File: config.mk
export PLATFORM = ihp-sg13g2
export DESIGN_NAME = prefix_adder_mw_seq_flat
export DESIGN_NICKNAME = d
export VERILOG_FILES = /design/src/rtl/prefix_adder_mw_seq_if.sv /design/src/rtl/prefix_adder_mw_seq.sv /design/src/flat_wrapper.sv
export SDC_FILE = /design/constraint.sdc
export NUM_CORES = 1
export LEC_CHECK = 0
export ABC_AREA = 1
export BUFFER_PORTS_ARGS = -buffer_cell sg13g2_buf_2
export CORE_MARGIN = 20
export CORE_UTILIZATION = 35
export DETAILED_ROUTE_END_ITERATION = 16
export PLACE_DENSITY = 0.6
export SKIP_LAST_GASP = 1
export SYNTH_ARGS = -nofsm -noshare
export SYNTH_HDL_FRONTEND = slang
export SYNTH_SLANG_ARGS = --single-unit
File: constraint.sdc
create_clock -name clk -period 1.8 [get_ports clk]
set_input_delay 0 -clock clk [delete_from_list [all_inputs] [get_ports clk]]
set_output_delay 0 -clock clk [all_outputs]
set_load 0.01 [all_outputs]
File: src/rtl/prefix_adder_mw_seq_if.sv
// Request/response bundle for the multi-word adder sequencer.
// Carries the optional ovf signal when PREFIX_ADDER_MW_OVF_EN is defined.
interface prefix_adder_mw_seq_if #(
  parameter int unsigned NWORDS = 4
);
  localparam int unsigned W = 32 * NWORDS;

  logic         in_valid;
  logic         in_ready;
  logic [W-1:0] a;
  logic [W-1:0] b;
  logic         cin;
  logic         sub;
  logic         out_valid;
  logic         out_ready;
  logic [W-1:0] sum;
  logic         cout;
  logic         busy;
`ifdef PREFIX_ADDER_MW_OVF_EN
  logic         ovf;

  modport master (
    output in_valid, a, b, cin, sub, out_ready,
    input  in_ready, out_valid, sum, cout, busy, ovf
  );
  modport slave (
    input  in_valid, a, b, cin, sub, out_ready,
    output in_ready, out_valid, sum, cout, busy, ovf
  );
`else
  modport master (
    output in_valid, a, b, cin, sub, out_ready,
    input  in_ready, out_valid, sum, cout, busy
  );
  modport slave (
    input  in_valid, a, b, cin, sub, out_ready,
    output in_ready, out_valid, sum, cout, busy
  );
`endif
endinterface

File: src/rtl/prefix_adder_mw_seq.sv
// Multi-word add/subtract sequencer: one 32-bit Kogge-Stone adder processes one word per cycle.
// Optional signed-overflow output enabled by PREFIX_ADDER_MW_OVF_EN.
module prefix_adder_32bit (
  input  logic [31:0] a,
  input  logic [31:0] b,
  input  logic        cin,
  output logic [31:0] sum,
  output logic        cout
);
  logic [31:0] g0, p0, carry;

  assign g0 = a & b;
  assign p0 = a ^ b;

  for (genvar l = 0; l < 5; l++) begin : g_lvl
    localparam int unsigned D = 1 << l;
    logic [31:0] g_in, p_in, g_o, p_o;
    if (l == 0) begin : g_first
      assign g_in = g0;
      assign p_in = p0;
    end else begin : g_next
      assign g_in = g_lvl[l-1].g_o;
      assign p_in = g_lvl[l-1].p_o;
    end
    // Low D bits already span back to bit 0, so their propagate is kept as-is.
    assign g_o = g_in | (p_in & (g_in << D));
    assign p_o = p_in & ((p_in << D) | ((32'd1 << D) - 32'd1));
  end

  assign carry = g_lvl[4].g_o | (g_lvl[4].p_o & {32{cin}});
  assign sum   = p0 ^ {carry[30:0], cin};
  assign cout  = carry[31];
endmodule

module prefix_adder_mw_seq #(
  parameter int unsigned NWORDS = 4,
  parameter int unsigned IDXW   = $clog2(NWORDS) + 1
) (
  input  logic                  clk,
  input  logic                  rst,
  prefix_adder_mw_seq_if.slave  bus
);
  localparam int unsigned W = 32 * NWORDS;

  typedef enum logic [1:0] {StIdle, StRun, StDone} state_e;

  state_e            state_q, state_d;
  logic [W-1:0]      a_sh_q, b_sh_q, res_q, res_d;
  logic [IDXW-1:0]   cnt_q;
  logic              carry_q, cout_q;
  logic [31:0]       add_sum;
  logic              add_cout;
  logic              last_word;
`ifdef PREFIX_ADDER_MW_OVF_EN
  logic              ovf_q;
`endif

  prefix_adder_32bit u_adder (
    .a    (a_sh_q[31:0]),
    .b    (b_sh_q[31:0]),
    .cin  (carry_q),
    .sum  (add_sum),
    .cout (add_cout)
  );

  assign last_word = (cnt_q == IDXW'(NWORDS - 1));

  // Result fills from the top so the LSW lands at bit 0 after NWORDS shifts.
  if (NWORDS == 1) begin : g_res_one
    assign res_d = add_sum;
  end else begin : g_res_multi
    assign res_d = {add_sum, res_q[W-1:32]};
  end

  always_ff @(posedge clk) begin
    if (rst) state_q <= StIdle;
    else     state_q <= state_d;
  end

  always_comb begin
    state_d = state_q;
    case (state_q)
      StIdle:  if (bus.in_valid) state_d = StRun;
      StRun:   if (last_word)    state_d = StDone;
      StDone:  if (bus.out_ready) state_d = StIdle;
      default: state_d = StIdle;
    endcase
  end

  always_comb begin
    bus.in_ready  = (state_q == StIdle);
    bus.out_valid = (state_q == StDone);
    bus.busy      = (state_q == StRun) || (state_q == StDone);
  end

  always_ff @(posedge clk) begin
    if (rst) begin
      a_sh_q  <= '0;
      b_sh_q  <= '0;
      res_q   <= '0;
      cnt_q   <= '0;
      carry_q <= 1'b0;
      cout_q  <= 1'b0;
`ifdef PREFIX_ADDER_MW_OVF_EN
      ovf_q   <= 1'b0;
`endif
    end else begin
      case (state_q)
        StIdle: begin
          if (bus.in_valid) begin
            a_sh_q  <= bus.a;
            b_sh_q  <= bus.sub ? ~bus.b : bus.b;
            carry_q <= bus.sub ? 1'b1 : bus.cin;
            cnt_q   <= '0;
          end
        end
        StRun: begin
          a_sh_q  <= a_sh_q >> 32;
          b_sh_q  <= b_sh_q >> 32;
          res_q   <= res_d;
          carry_q <= add_cout;
          cnt_q   <= cnt_q + IDXW'(1);
          if (last_word) begin
            cout_q <= add_cout;
`ifdef PREFIX_ADDER_MW_OVF_EN
            // Operand MSBs are bit 31 of the shifters while the MSW is in the adder.
            ovf_q  <= (a_sh_q[31] == b_sh_q[31]) && (add_sum[31] != a_sh_q[31]);
`endif
          end
        end
        default: ;
      endcase
    end
  end

  assign bus.sum  = res_q;
  assign bus.cout = cout_q;
`ifdef PREFIX_ADDER_MW_OVF_EN
  assign bus.ovf  = ovf_q;
`endif
endmodule

File: src/flat_wrapper.sv
// flat-port wrapper written by rule: the top's interface ports become plain ports
module prefix_adder_mw_seq_flat 
#(
  parameter int unsigned NWORDS = 4,
  parameter int unsigned IDXW   = $clog2(NWORDS) + 1
)
  (clk, rst, bus_in_valid, bus_a, bus_b, bus_cin, bus_sub, bus_out_ready, bus_in_ready, bus_out_valid, bus_sum, bus_cout, bus_busy);
  prefix_adder_mw_seq_if #(.NWORDS(NWORDS)) bus_i ();
  input  logic clk;
  input  logic rst;
  input wire logic [$bits(bus_i.in_valid)-1:0] bus_in_valid;
  input wire logic [$bits(bus_i.a)-1:0] bus_a;
  input wire logic [$bits(bus_i.b)-1:0] bus_b;
  input wire logic [$bits(bus_i.cin)-1:0] bus_cin;
  input wire logic [$bits(bus_i.sub)-1:0] bus_sub;
  input wire logic [$bits(bus_i.out_ready)-1:0] bus_out_ready;
  output wire logic [$bits(bus_i.in_ready)-1:0] bus_in_ready;
  output wire logic [$bits(bus_i.out_valid)-1:0] bus_out_valid;
  output wire logic [$bits(bus_i.sum)-1:0] bus_sum;
  output wire logic [$bits(bus_i.cout)-1:0] bus_cout;
  output wire logic [$bits(bus_i.busy)-1:0] bus_busy;
  assign bus_i.in_valid = bus_in_valid;
  assign bus_i.a = bus_a;
  assign bus_i.b = bus_b;
  assign bus_i.cin = bus_cin;
  assign bus_i.sub = bus_sub;
  assign bus_i.out_ready = bus_out_ready;
  assign bus_in_ready = bus_i.in_ready;
  assign bus_out_valid = bus_i.out_valid;
  assign bus_sum = bus_i.sum;
  assign bus_cout = bus_i.cout;
  assign bus_busy = bus_i.busy;
  prefix_adder_mw_seq #(.NWORDS(NWORDS), .IDXW(IDXW)) u_core (.clk(clk), .rst(rst), .bus(bus_i));
endmodule
==> results of run 1 <==
==> through the flow <==
stage	area [µm²]	setup slack [ns]
3_3_place_gp	43900	0.00552
3_5_place_dp	43900	-0.0219
5_1_grt	50500	-0.143
4_1_cts	50400	0.00326
2_1_floorplan	39400	0.0855
6_report	50500	-0.0296
==> flip-flops by register name, indices dropped and copies added (netlist names) <==
| signal | count |
|---|---|
| u_core.state_q | 2 |
| u_core.bus.sum | 128 |
| u_core.cnt_q | 3 |
| u_core.a_sh_q | 128 |
| u_core.bus.cout | 1 |
| u_core.carry_q | 1 |
| u_core.b_sh_q | 128 |
==> worst max-delay path, delay by kind of cell (launching register included) <==
| kind | cells | cell delay, ns |
|---|---|---|
| buffers and inverters | 3 | 0.24 |
| AOI/OAI and AO/OA | 1 | 0.11 |
| and+or+nand+nor | 24 | 1.18 |
| DFF | 1 | 0.19 |
==> layout make-up <==
type,instances,area [µm²]
fill,5891,52100
sequential,391,19200
multi-input combinational,1607,15100
timing repair buffer,966,9780
clock buffer,65,2950
tie,391,2840
inverter,118,648
clock inverter,1,5.44
==> worst max-delay path by stage <==
stage / endpoint / slack, ns / from / cells past startpoint
after global routing: u_core.bus.cout$_SDFFE_PP0P_ / -0.14 / u_core.b_sh_q[2]$_SDFFE_PP0P_ / 28
final: u_core.bus.cout$_SDFFE_PP0P_ / -0.03 / u_core.b_sh_q[2]$_SDFFE_PP0P_ / 28
after global placement: u_core.carry_q$_SDFFE_PP0P_ / 0.006 / u_core.a_sh_q[0]$_SDFFE_PP0P_ / 27
after detailed placement: u_core.carry_q$_SDFFE_PP0P_ / -0.02 / u_core.a_sh_q[0]$_SDFFE_PP0P_ / 27
after floorplan: u_core.carry_q$_SDFFE_PP0P_ / 0.09 / u_core.a_sh_q[2]$_SDFFE_PP0P_ / 27
after CTS: u_core.bus.sum[127]$_SDFFE_PP0P_ / 0.003 / u_core.a_sh_q[2]$_SDFFE_PP0P_ / 28
==> cells in the mapped netlist, types with 4 or more instances <==
cell type / count / area, µm²
nand2b_1: 6 / 54.4
buf_2: 9 / 81.6
a22oi_1: 32 / 347
o21ai_1: 442 / 4010
nor3_1: 4 / 36.3
buf_8: 7 / 165
buf_16: 4 / 181
xnor2_1: 115 / 1670
nand2_2: 41 / 446
xor2_1: 47 / 682
nor2b_1: 101 / 916
inv_1: 117 / 637
and2_1: 4 / 36.3
or2_1: 10 / 90.7
nand3_1: 4 / 36.3
dfrbpq_1: 391 / 19200
nor2_1: 112 / 813
buf_1: 176 / 1280
nand2_1: 204 / 1480
a21oi_1: 470 / 4260
==> cells by family after synthesis <==
family / after synthesis / synth area share, %
buf+inv: 314 / 6.43
simple gates: 495 / 11.0
flops: 391 / 52.3
other cells: 1 / 0.0198
compound gates: 950 / 23.8
xor+xnor: 162 / 6.43
==> what timing repair did <==
action,4_1_cts,5_1_grt
resized for setup,3,18
hold buffers,200,0
endpoints found under the setup margin,1,17
endpoints found under the hold margin,199,0
pin swaps,3,12
setup buffers,38,14
==> power by group <==
part           total (mW)  switching [mW]  internal, mW
logic                2.88            1.61          1.27
registers            13.0           0.360          12.6
clock network        7.93            2.68          5.24
==> routing by layer <==
layer	up-vias	routed length, µm	global-route usage [%]	share of wire (%)
Metal5	-	35	0	0.036
Metal4	2	2440	0.109	2.5
Metal3	325	47300	16.5	48
Metal2	8785	48300	21.5	49
Metal1	10200	-	-	-
==> metrics.yaml, run 1 <==
finish.utilization_pct: 49.2
fin_tns_setup_ns: -0.0307
wire_per_inst_um: 27.7
cp_slowest_cell: "dfrbpq_2"
die_w_um: 363
critPathMaxStageDelay_ns: 0.19
fin_ws_ns: -0.0296
start_util_pct: 35.7
power_mw: 23.8
whs_ns: 0.0456
endpoint_kind: "register"
port_buffers: 393
n_antenna_cell: 0
hold_path_depth: 4
cts.sinks: 391
clock-root-buffer: "buf_16"
worst_r2r_path_depth: 28
top_level_ports: 394
nets: 3795
yosys_warnings: 1
dieArea_mm2: 0.132
dr.pass1.iters: 4
required_ns: 1.97
arrival_ns: 2.00
leakage_nw: 3600
core_mm2: 0.103
rsz0062_at_grt: "yes"
max_slew_margin_pct: 84.2
dp_hpwl_mm: 77.1
grt_pass1_vias: 20000
critPathKind: "register to register"
cp_common_cell: "nand2_2"
cts_made_buffers: 58
syn_avg_cell_area_um2: 15.8
area_delta_synth_final_pct: 38.0
drtIter0Drc: 854
ys.flop_type: "dfrbpq_1"
hold_path.class: "primary input to register"
netlist-cell-type-count: 29
violations: "setup timing"
clk_latency_ns: 0.30
place_inst: 3231
cts_max_level: 3
groute.usage.overall_pct: 9.40
holdPathEnd: "u_core.a_sh_q[0]$_SDFFE_PP0P_"
route.detailed.drc: 0
cap_violations: 0
irDropWorstVdd_v: 0.0168
worstHoldStart: "bus_a[0]"
worst_pin_slew_ns: 0.396
nWellTaps: 0
layout.cells.non_filler: 3539
finalCritPeriodShare_pct: 102
syn_inst: 2313
p_per_area_mw_per_mm2: 471
period_needed_ns: 1.83
vias_per_cell: 5.45
place.gp.congestion: 0.581
max_freq_ghz: 0.547
hold_violations: 0
r2r_end: "u_core.bus.cout$_SDFFE_PP0P_"
overflow: 0
r2r_slack_ns: -0.03
final_common_cell: "a21oi_1"
finalWirelength_mm: 98.0
synth.cell_area_mm2: 0.0366
rows: 84
slew_violations: 0
setup_viol_count_final: 2
via_count: 19300
layout_common_cells: "a21oi_1 (468), o21ai_1 (442), buf_2 (421), tiehi (391), dfrbpq_1 (385)"
start_kind: "register"
ys_seq_elements: 391
dieHeight_um: 363
ys_seq_area_share_pct: 52.3
cts_max_path_buffers: 3
antenna_found_initial: 0
drv_fanout: 0
clk_pin_slew_ns: 0.03
cp_max_fo: 3
cts_tree: "done"
reg2reg_from: "u_core.b_sh_q[2]$_SDFFE_PP0P_"
drive_gt1_share_pct: 16.1
grt_max_degree: 9
ant_nets: 0
skew_ns: 0.00672
grt_pass1_wl_mm: 143
status: "finished with violations"
Power figures use the tool's default switching activity.
==> run 2, diff against run 1 <==
--- a/config.mk
+++ b/config.mk
@@ -7,6 +7,7 @@
 export LEC_CHECK = 0
 export ABC_AREA = 1
 export BUFFER_PORTS_ARGS = -buffer_cell sg13g2_buf_2
+export CORE_ASPECT_RATIO = 0.5
 export CORE_MARGIN = 20
 export CORE_UTILIZATION = 35
 export DETAILED_ROUTE_END_ITERATION = 16
==> metrics.yaml, run 2 (synthesized netlist as in run 1, its figures left out) <==
n_antenna_cell: 0
hold_path.class: "primary input to register"
endpoint_kind: "register"
route.detailed.drc: 0
hold_violations: 0
fin_ws_ns: 0.0547
p_switching_mw: 4.69
clk_latency_ns: 0.29
p_per_area_mw_per_mm2: 470
cts_made_buffers: 58
area_delta_synth_final_pct: 38.5
whs_ns: 0.0431
dr.pass1.iters: 5
start_kind: "register"
clkPwrFrac_pct: 33.5
cap_violations: 0
clock-root-buffer: "buf_16"
top_level_ports: 394
overflow: 0
clk_pin_slew_ns: 0.03
max_freq_ghz: 0.573
drtIter0Drc: 1005
status: "completed"
rows: 59
highest_layer: "Metal4"
arrival_ns: 1.91
dieArea_mm2: 0.134
final_common_cell: "a21oi_1"
nWellTaps: 0
finalWirelength_mm: 99.3
port_buffers: 393
p_int_mw: 19.1
ant_nets: 0
required_ns: 1.97
via_count: 19300
dieHeight_um: 269
finalCritPeriodShare_pct: 97.0
power_mw: 23.8
grt_pass1_wl_mm: 145
power_frac_seq_pct: 54.5
wl_metal2_mm: 53.3
wire_per_inst_um: 28.1
max_slew_margin_pct: 86.2
setup_viol_count_final: 0
route.metal4.wl_mm: 4.03
cts_max_level: 3
start_util_pct: 35.9
grt_max_degree: 9
slew_violations: 0
pre_cts_ws_ns: -0.0396
worst_pin_slew_ns: 0.345
antenna_found_initial: 0
fin_tns_setup_ns: 0
cp_max_fo: 4
irDropWorstVdd_v: 0.00964
cts_max_path_buffers: 3
groute.usage.overall_pct: 9.34
leakage_nw: 3540
dp_hpwl_mm: 78.1
cts.sinks: 391
skew_ns: 0.00763
vias_per_cell: 5.47
grt_pass1_vias: 19800
die_w_um: 497
drive_gt1_share_pct: 16.6
nets: 3786
core_mm2: 0.102
switching_share_pct: 19.7
place.gp.congestion: 0.532
routed-wl-metal3_mm: 42.0
cts_tree: "done"
rsz0062_at_grt: "yes"
critPathKind: "register to register"
drv_fanout: 0
layout_common_cells: "a21oi_1 (469), o21ai_1 (442), buf_2 (434), tiehi (391), dfrbpq_1 (384)"
combPwrFrac_pct: 12.0
period_needed_ns: 1.75
==> run 2: changes by cell type in the layout (fill, tap and decap cells not counted), sizes merged <==
cell	delta
buf	-28
dlygate4sd3	+19
==> run 2: worst max-delay path, stage by stage, from the launching register on <==
cell,delay (ns)
dfrbpq_2,0.20
xor2_1,0.12
nand2_1,0.08
nand2_2,0.04
nand3_1,0.10
nand2_2,0.06
nand2_2,0.05
nand2_2,0.04
nand2_2,0.05
nand2_2,0.04
nand2_2,0.05
nand2_2,0.04
nand2_2,0.05
nand2_2,0.04
nand2_2,0.06
nand2b_2,0.04
nand2_2,0.05
nand2_2,0.05
nand2_2,0.05
nand2_2,0.04
nand2_2,0.05
nand2_2,0.04
nand2_2,0.05
nand2_2,0.04
nand2_2,0.05
nand2_2,0.04
nand2_2,0.05
a21oi_2,0.06
==> run 2: what timing repair did <==
| item | 4_1_cts | 5_1_grt |
|---|---|---|
| pin swaps | 2 | 8 |
| hold endpoints to repair | 215 | 1 |
| setup buffers | 0 | 17 |
| endpoints found under the setup margin | 1 | 13 |
| cloned | 0 | 0 |
| hold buffers | 218 | 1 |
| resized for setup | 7 | 17 |
==> run 2: layout make-up <==
type,count,area (µm²)
clock buffers,65,2950
fillers,5870,51200
multi-input cells,1607,15100
tie cells,391,2840
flip-flops and latches,391,19200
clock inverters,1,5.44
inverters,118,653
repair buffers,957,9920
==> run 2: per-stage QoR <==
step                utilization, %  cells  cell area (µm²)
detailed placement            43.1   3228            43900
global route                  49.7   3530            50700
global placement              43.1   3228            43900
CTS                           49.5   3512            50500
finish                        49.7   3530            50700
floorplan                        -   2703            39400
==> run 2: final timing paths <==
kind | start | endpoint | slack [ns] | cells after the start
max reg2reg | u_core.a_sh_q[0]$_SDFFE_PP0P_ | u_core.carry_q$_SDFFE_PP0P_ | 0.05 | 27
min reg2reg | u_core.bus.sum[39]$_SDFFE_PP0P_ | u_core.bus.sum[7]$_SDFFE_PP0P_ | 0.30 | 2
min | bus_b[39] | u_core.b_sh_q[39]$_SDFFE_PP0P_ | 0.04 | 5
max | u_core.a_sh_q[0]$_SDFFE_PP0P_ | u_core.carry_q$_SDFFE_PP0P_ | 0.05 | 27
==> run 2: routing by layer <==
layer   vias to the layer above  GRT usage (%)
Metal5                        -              0
Metal4                        0          0.506
Metal2                     8749           23.2
Metal3                      425           14.6
Metal1                    10100              -
==> run 2: power groups by stage <==
stage / Clock (mW) / Sequential [mW] / Combinational (mW)
after floorplan: 0 / 13.0 / 1.50
after global placement: 0 / 13.1 / 2.49
after detailed placement: 0 / 13.1 / 2.52
after CTS: 8.06 / 13.0 / 2.83
after global routing: 8.37 / 13.0 / 3.19
final: 7.98 / 13.0 / 2.87
==> run 3, diff against run 2 <==
--- a/config.mk
+++ b/config.mk
@@ -6,12 +6,12 @@
 export NUM_CORES = 1
 export LEC_CHECK = 0
 export ABC_AREA = 1
-export BUFFER_PORTS_ARGS = -buffer_cell sg13g2_buf_2
 export CORE_ASPECT_RATIO = 0.5
 export CORE_MARGIN = 20
 export CORE_UTILIZATION = 35
 export DETAILED_ROUTE_END_ITERATION = 16
-export PLACE_DENSITY = 0.6
+export DONT_BUFFER_PORTS = 1
+export PLACE_DENSITY = 0.55
 export SKIP_LAST_GASP = 1
 export SYNTH_ARGS = -nofsm -noshare
 export SYNTH_HDL_FRONTEND = slang
==> metrics.yaml, run 3 (synthesized netlist as in run 1, its figures left out) <==
dieArea_mm2: 0.134
grt_pass1_vias: 18600
p_per_area_mw_per_mm2: 490
status: "finished with violations"
final_cell_area_mm2: 0.0482
whs_ns: -0.0503
slew_violations: 0
arrival_ns: 1.99
start_util_pct: 35.9
pre_cts_ws_ns: -0.0150
critPathKind: "register to register"
grt_pass1_wl_mm: 140
start_kind: "register"
place_inst: 2818
r2r_slack_ns: -0.02
cap_violations: 0
max_freq_ghz: 0.550
cts_max_level: 3
dpl-instance-area_mm2: 0.0401
endpoint_kind: "register"
worst_pin_slew_ns: 0.403
r2r_end: "u_core.bus.sum[127]$_SDFFE_PP0P_"
antenna_found_initial: 0
irDropWorstVdd_v: 0.0444
place.gp.congestion: 0.531
period_needed_ns: 1.82
overflow: 0
fin_ws_ns: -0.0177
wire_per_inst_um: 30.2
grt_max_degree: 130
drive_gt1_share_pct: 5.23
max_slew_margin_pct: 83.9
die_w_um: 497
timing.critical_path.from: "u_core.b_sh_q[2]$_SDFFE_PP0P_"
nets: 3471
dp_hpwl_mm: 74.3
worstHoldStart: "bus_sub"
rsz0062_at_grt: "yes"
layout.cells.non_filler: 3215
route.detailed.drc: 0
clock-root-buffer: "buf_16"
drtIter0Drc: 992
reg2reg_from: "u_core.b_sh_q[2]$_SDFFE_PP0P_"
vias_per_cell: 5.65
area_delta_synth_final_pct: 31.6
power_mw: 23.6
cp_common_cell: "nand2_2"
dr.pass1.iters: 5
clk_pin_slew_ns: 0.03
nWellTaps: 0
cts_max_path_buffers: 3
layout_common_cells: "a21oi_1 (468), o21ai_1 (442), tiehi (391), dfrbpq_1 (387), buf_1 (312)"
cts_tree: "done"
clk_latency_ns: 0.29
fin_tns_setup_ns: -0.0201
port_buffers: 0
top_level_ports: 394
rows: 59
required_ns: 1.98
violations: "hold timing, setup timing"
dieHeight_um: 269
drv_fanout: 0
groute.usage.overall_pct: 9.15
n_antenna_cell: 0
skew_ns: 0.00606
leakage_nw: 3660
critPathMaxStageDelay_ns: 0.19
final_common_cell: "a21oi_1"
worst_r2r_path_depth: 28
cts_made_buffers: 58
core_mm2: 0.102
setup_viol_count_final: 2
hold_path_depth: 3
ant_nets: 0
holdPathEnd: "u_core.b_sh_q[103]$_SDFFE_PP0P_"
via_count: 18200
cp_slowest_cell: "dfrbpq_2"
finish.utilization_pct: 47.3
cts.sinks: 391
cp_max_fo: 3
finalWirelength_mm: 97.2
finalCritPeriodShare_pct: 101
hold_path.class: "primary input to register"
hold_violations: 9
run 3: changes by cell type in the layout (fill, tap and decap cells not counted), sizes merged:
cell,previous run,this run
dlygate4sd3,219,293
buf,803,414
run 3: cell type report:
| class | instances | area (µm²) |
|---|---|---|
| tie cells | 391 | 2840 |
| flip-flops and latches | 391 | 19200 |
| fillers | 5999 | 53700 |
| repair buffers | 642 | 7450 |
| multi-input cells | 1607 | 15100 |
| inverters | 118 | 650 |
| clock inverters | 1 | 5.44 |
| clock buffers | 65 | 2950 |
run 3: worst max-delay path by stage:
stage	end	slack [ns]	cells after the start
2_1_floorplan	u_core.carry_q$_SDFFE_PP0P_	0.09	27
3_3_place_gp	u_core.carry_q$_SDFFE_PP0P_	0.03	27
3_5_place_dp	u_core.carry_q$_SDFFE_PP0P_	-0.02	27
4_1_cts	u_core.carry_q$_SDFFE_PP0P_	0.0003	27
5_1_grt	u_core.bus.sum[127]$_SDFFE_PP0P_	-0.16	28
6_report	u_core.bus.sum[127]$_SDFFE_PP0P_	-0.02	28
run 3: per-layer routing:
layer   global-route usage [%]  vias up  wire length [µm]
Metal5                       0        -                12
Metal4                   0.259        4              3530
Metal3                    14.7      365             42500
Metal2                    22.5     8292             51200
Metal1                       -     9504                 -
run 3: power breakdown:
| part | total [mW] | switching, mW | internal [mW] |
|---|---|---|---|
| Sequential | 13.1 | 0.457 | 12.6 |
| Clock | 7.98 | 2.74 | 5.24 |
| Combinational | 2.54 | 1.40 | 1.14 |
| Total | 23.6 | 4.59 | 19.0 |
run 3: repair_timing:
| action | CTS | global route |
|---|---|---|
| hold buffers | 293 | 0 |
| endpoints found under the hold margin | 249 | 0 |
| resized for setup | 4 | 15 |
| endpoints found under the setup margin | 2 | 31 |
| setup buffers | 18 | 18 |
| pin swaps | 2 | 8 |
run 3: worst max-delay path, delay by kind of cell (launching register included):
family / cells / cell delay [ns]
xor gates and xnor gates: 1 / 0.12
buffers and inverters: 1 / 0.10
DFF: 1 / 0.19
and+or+nand+nor: 26 / 1.30
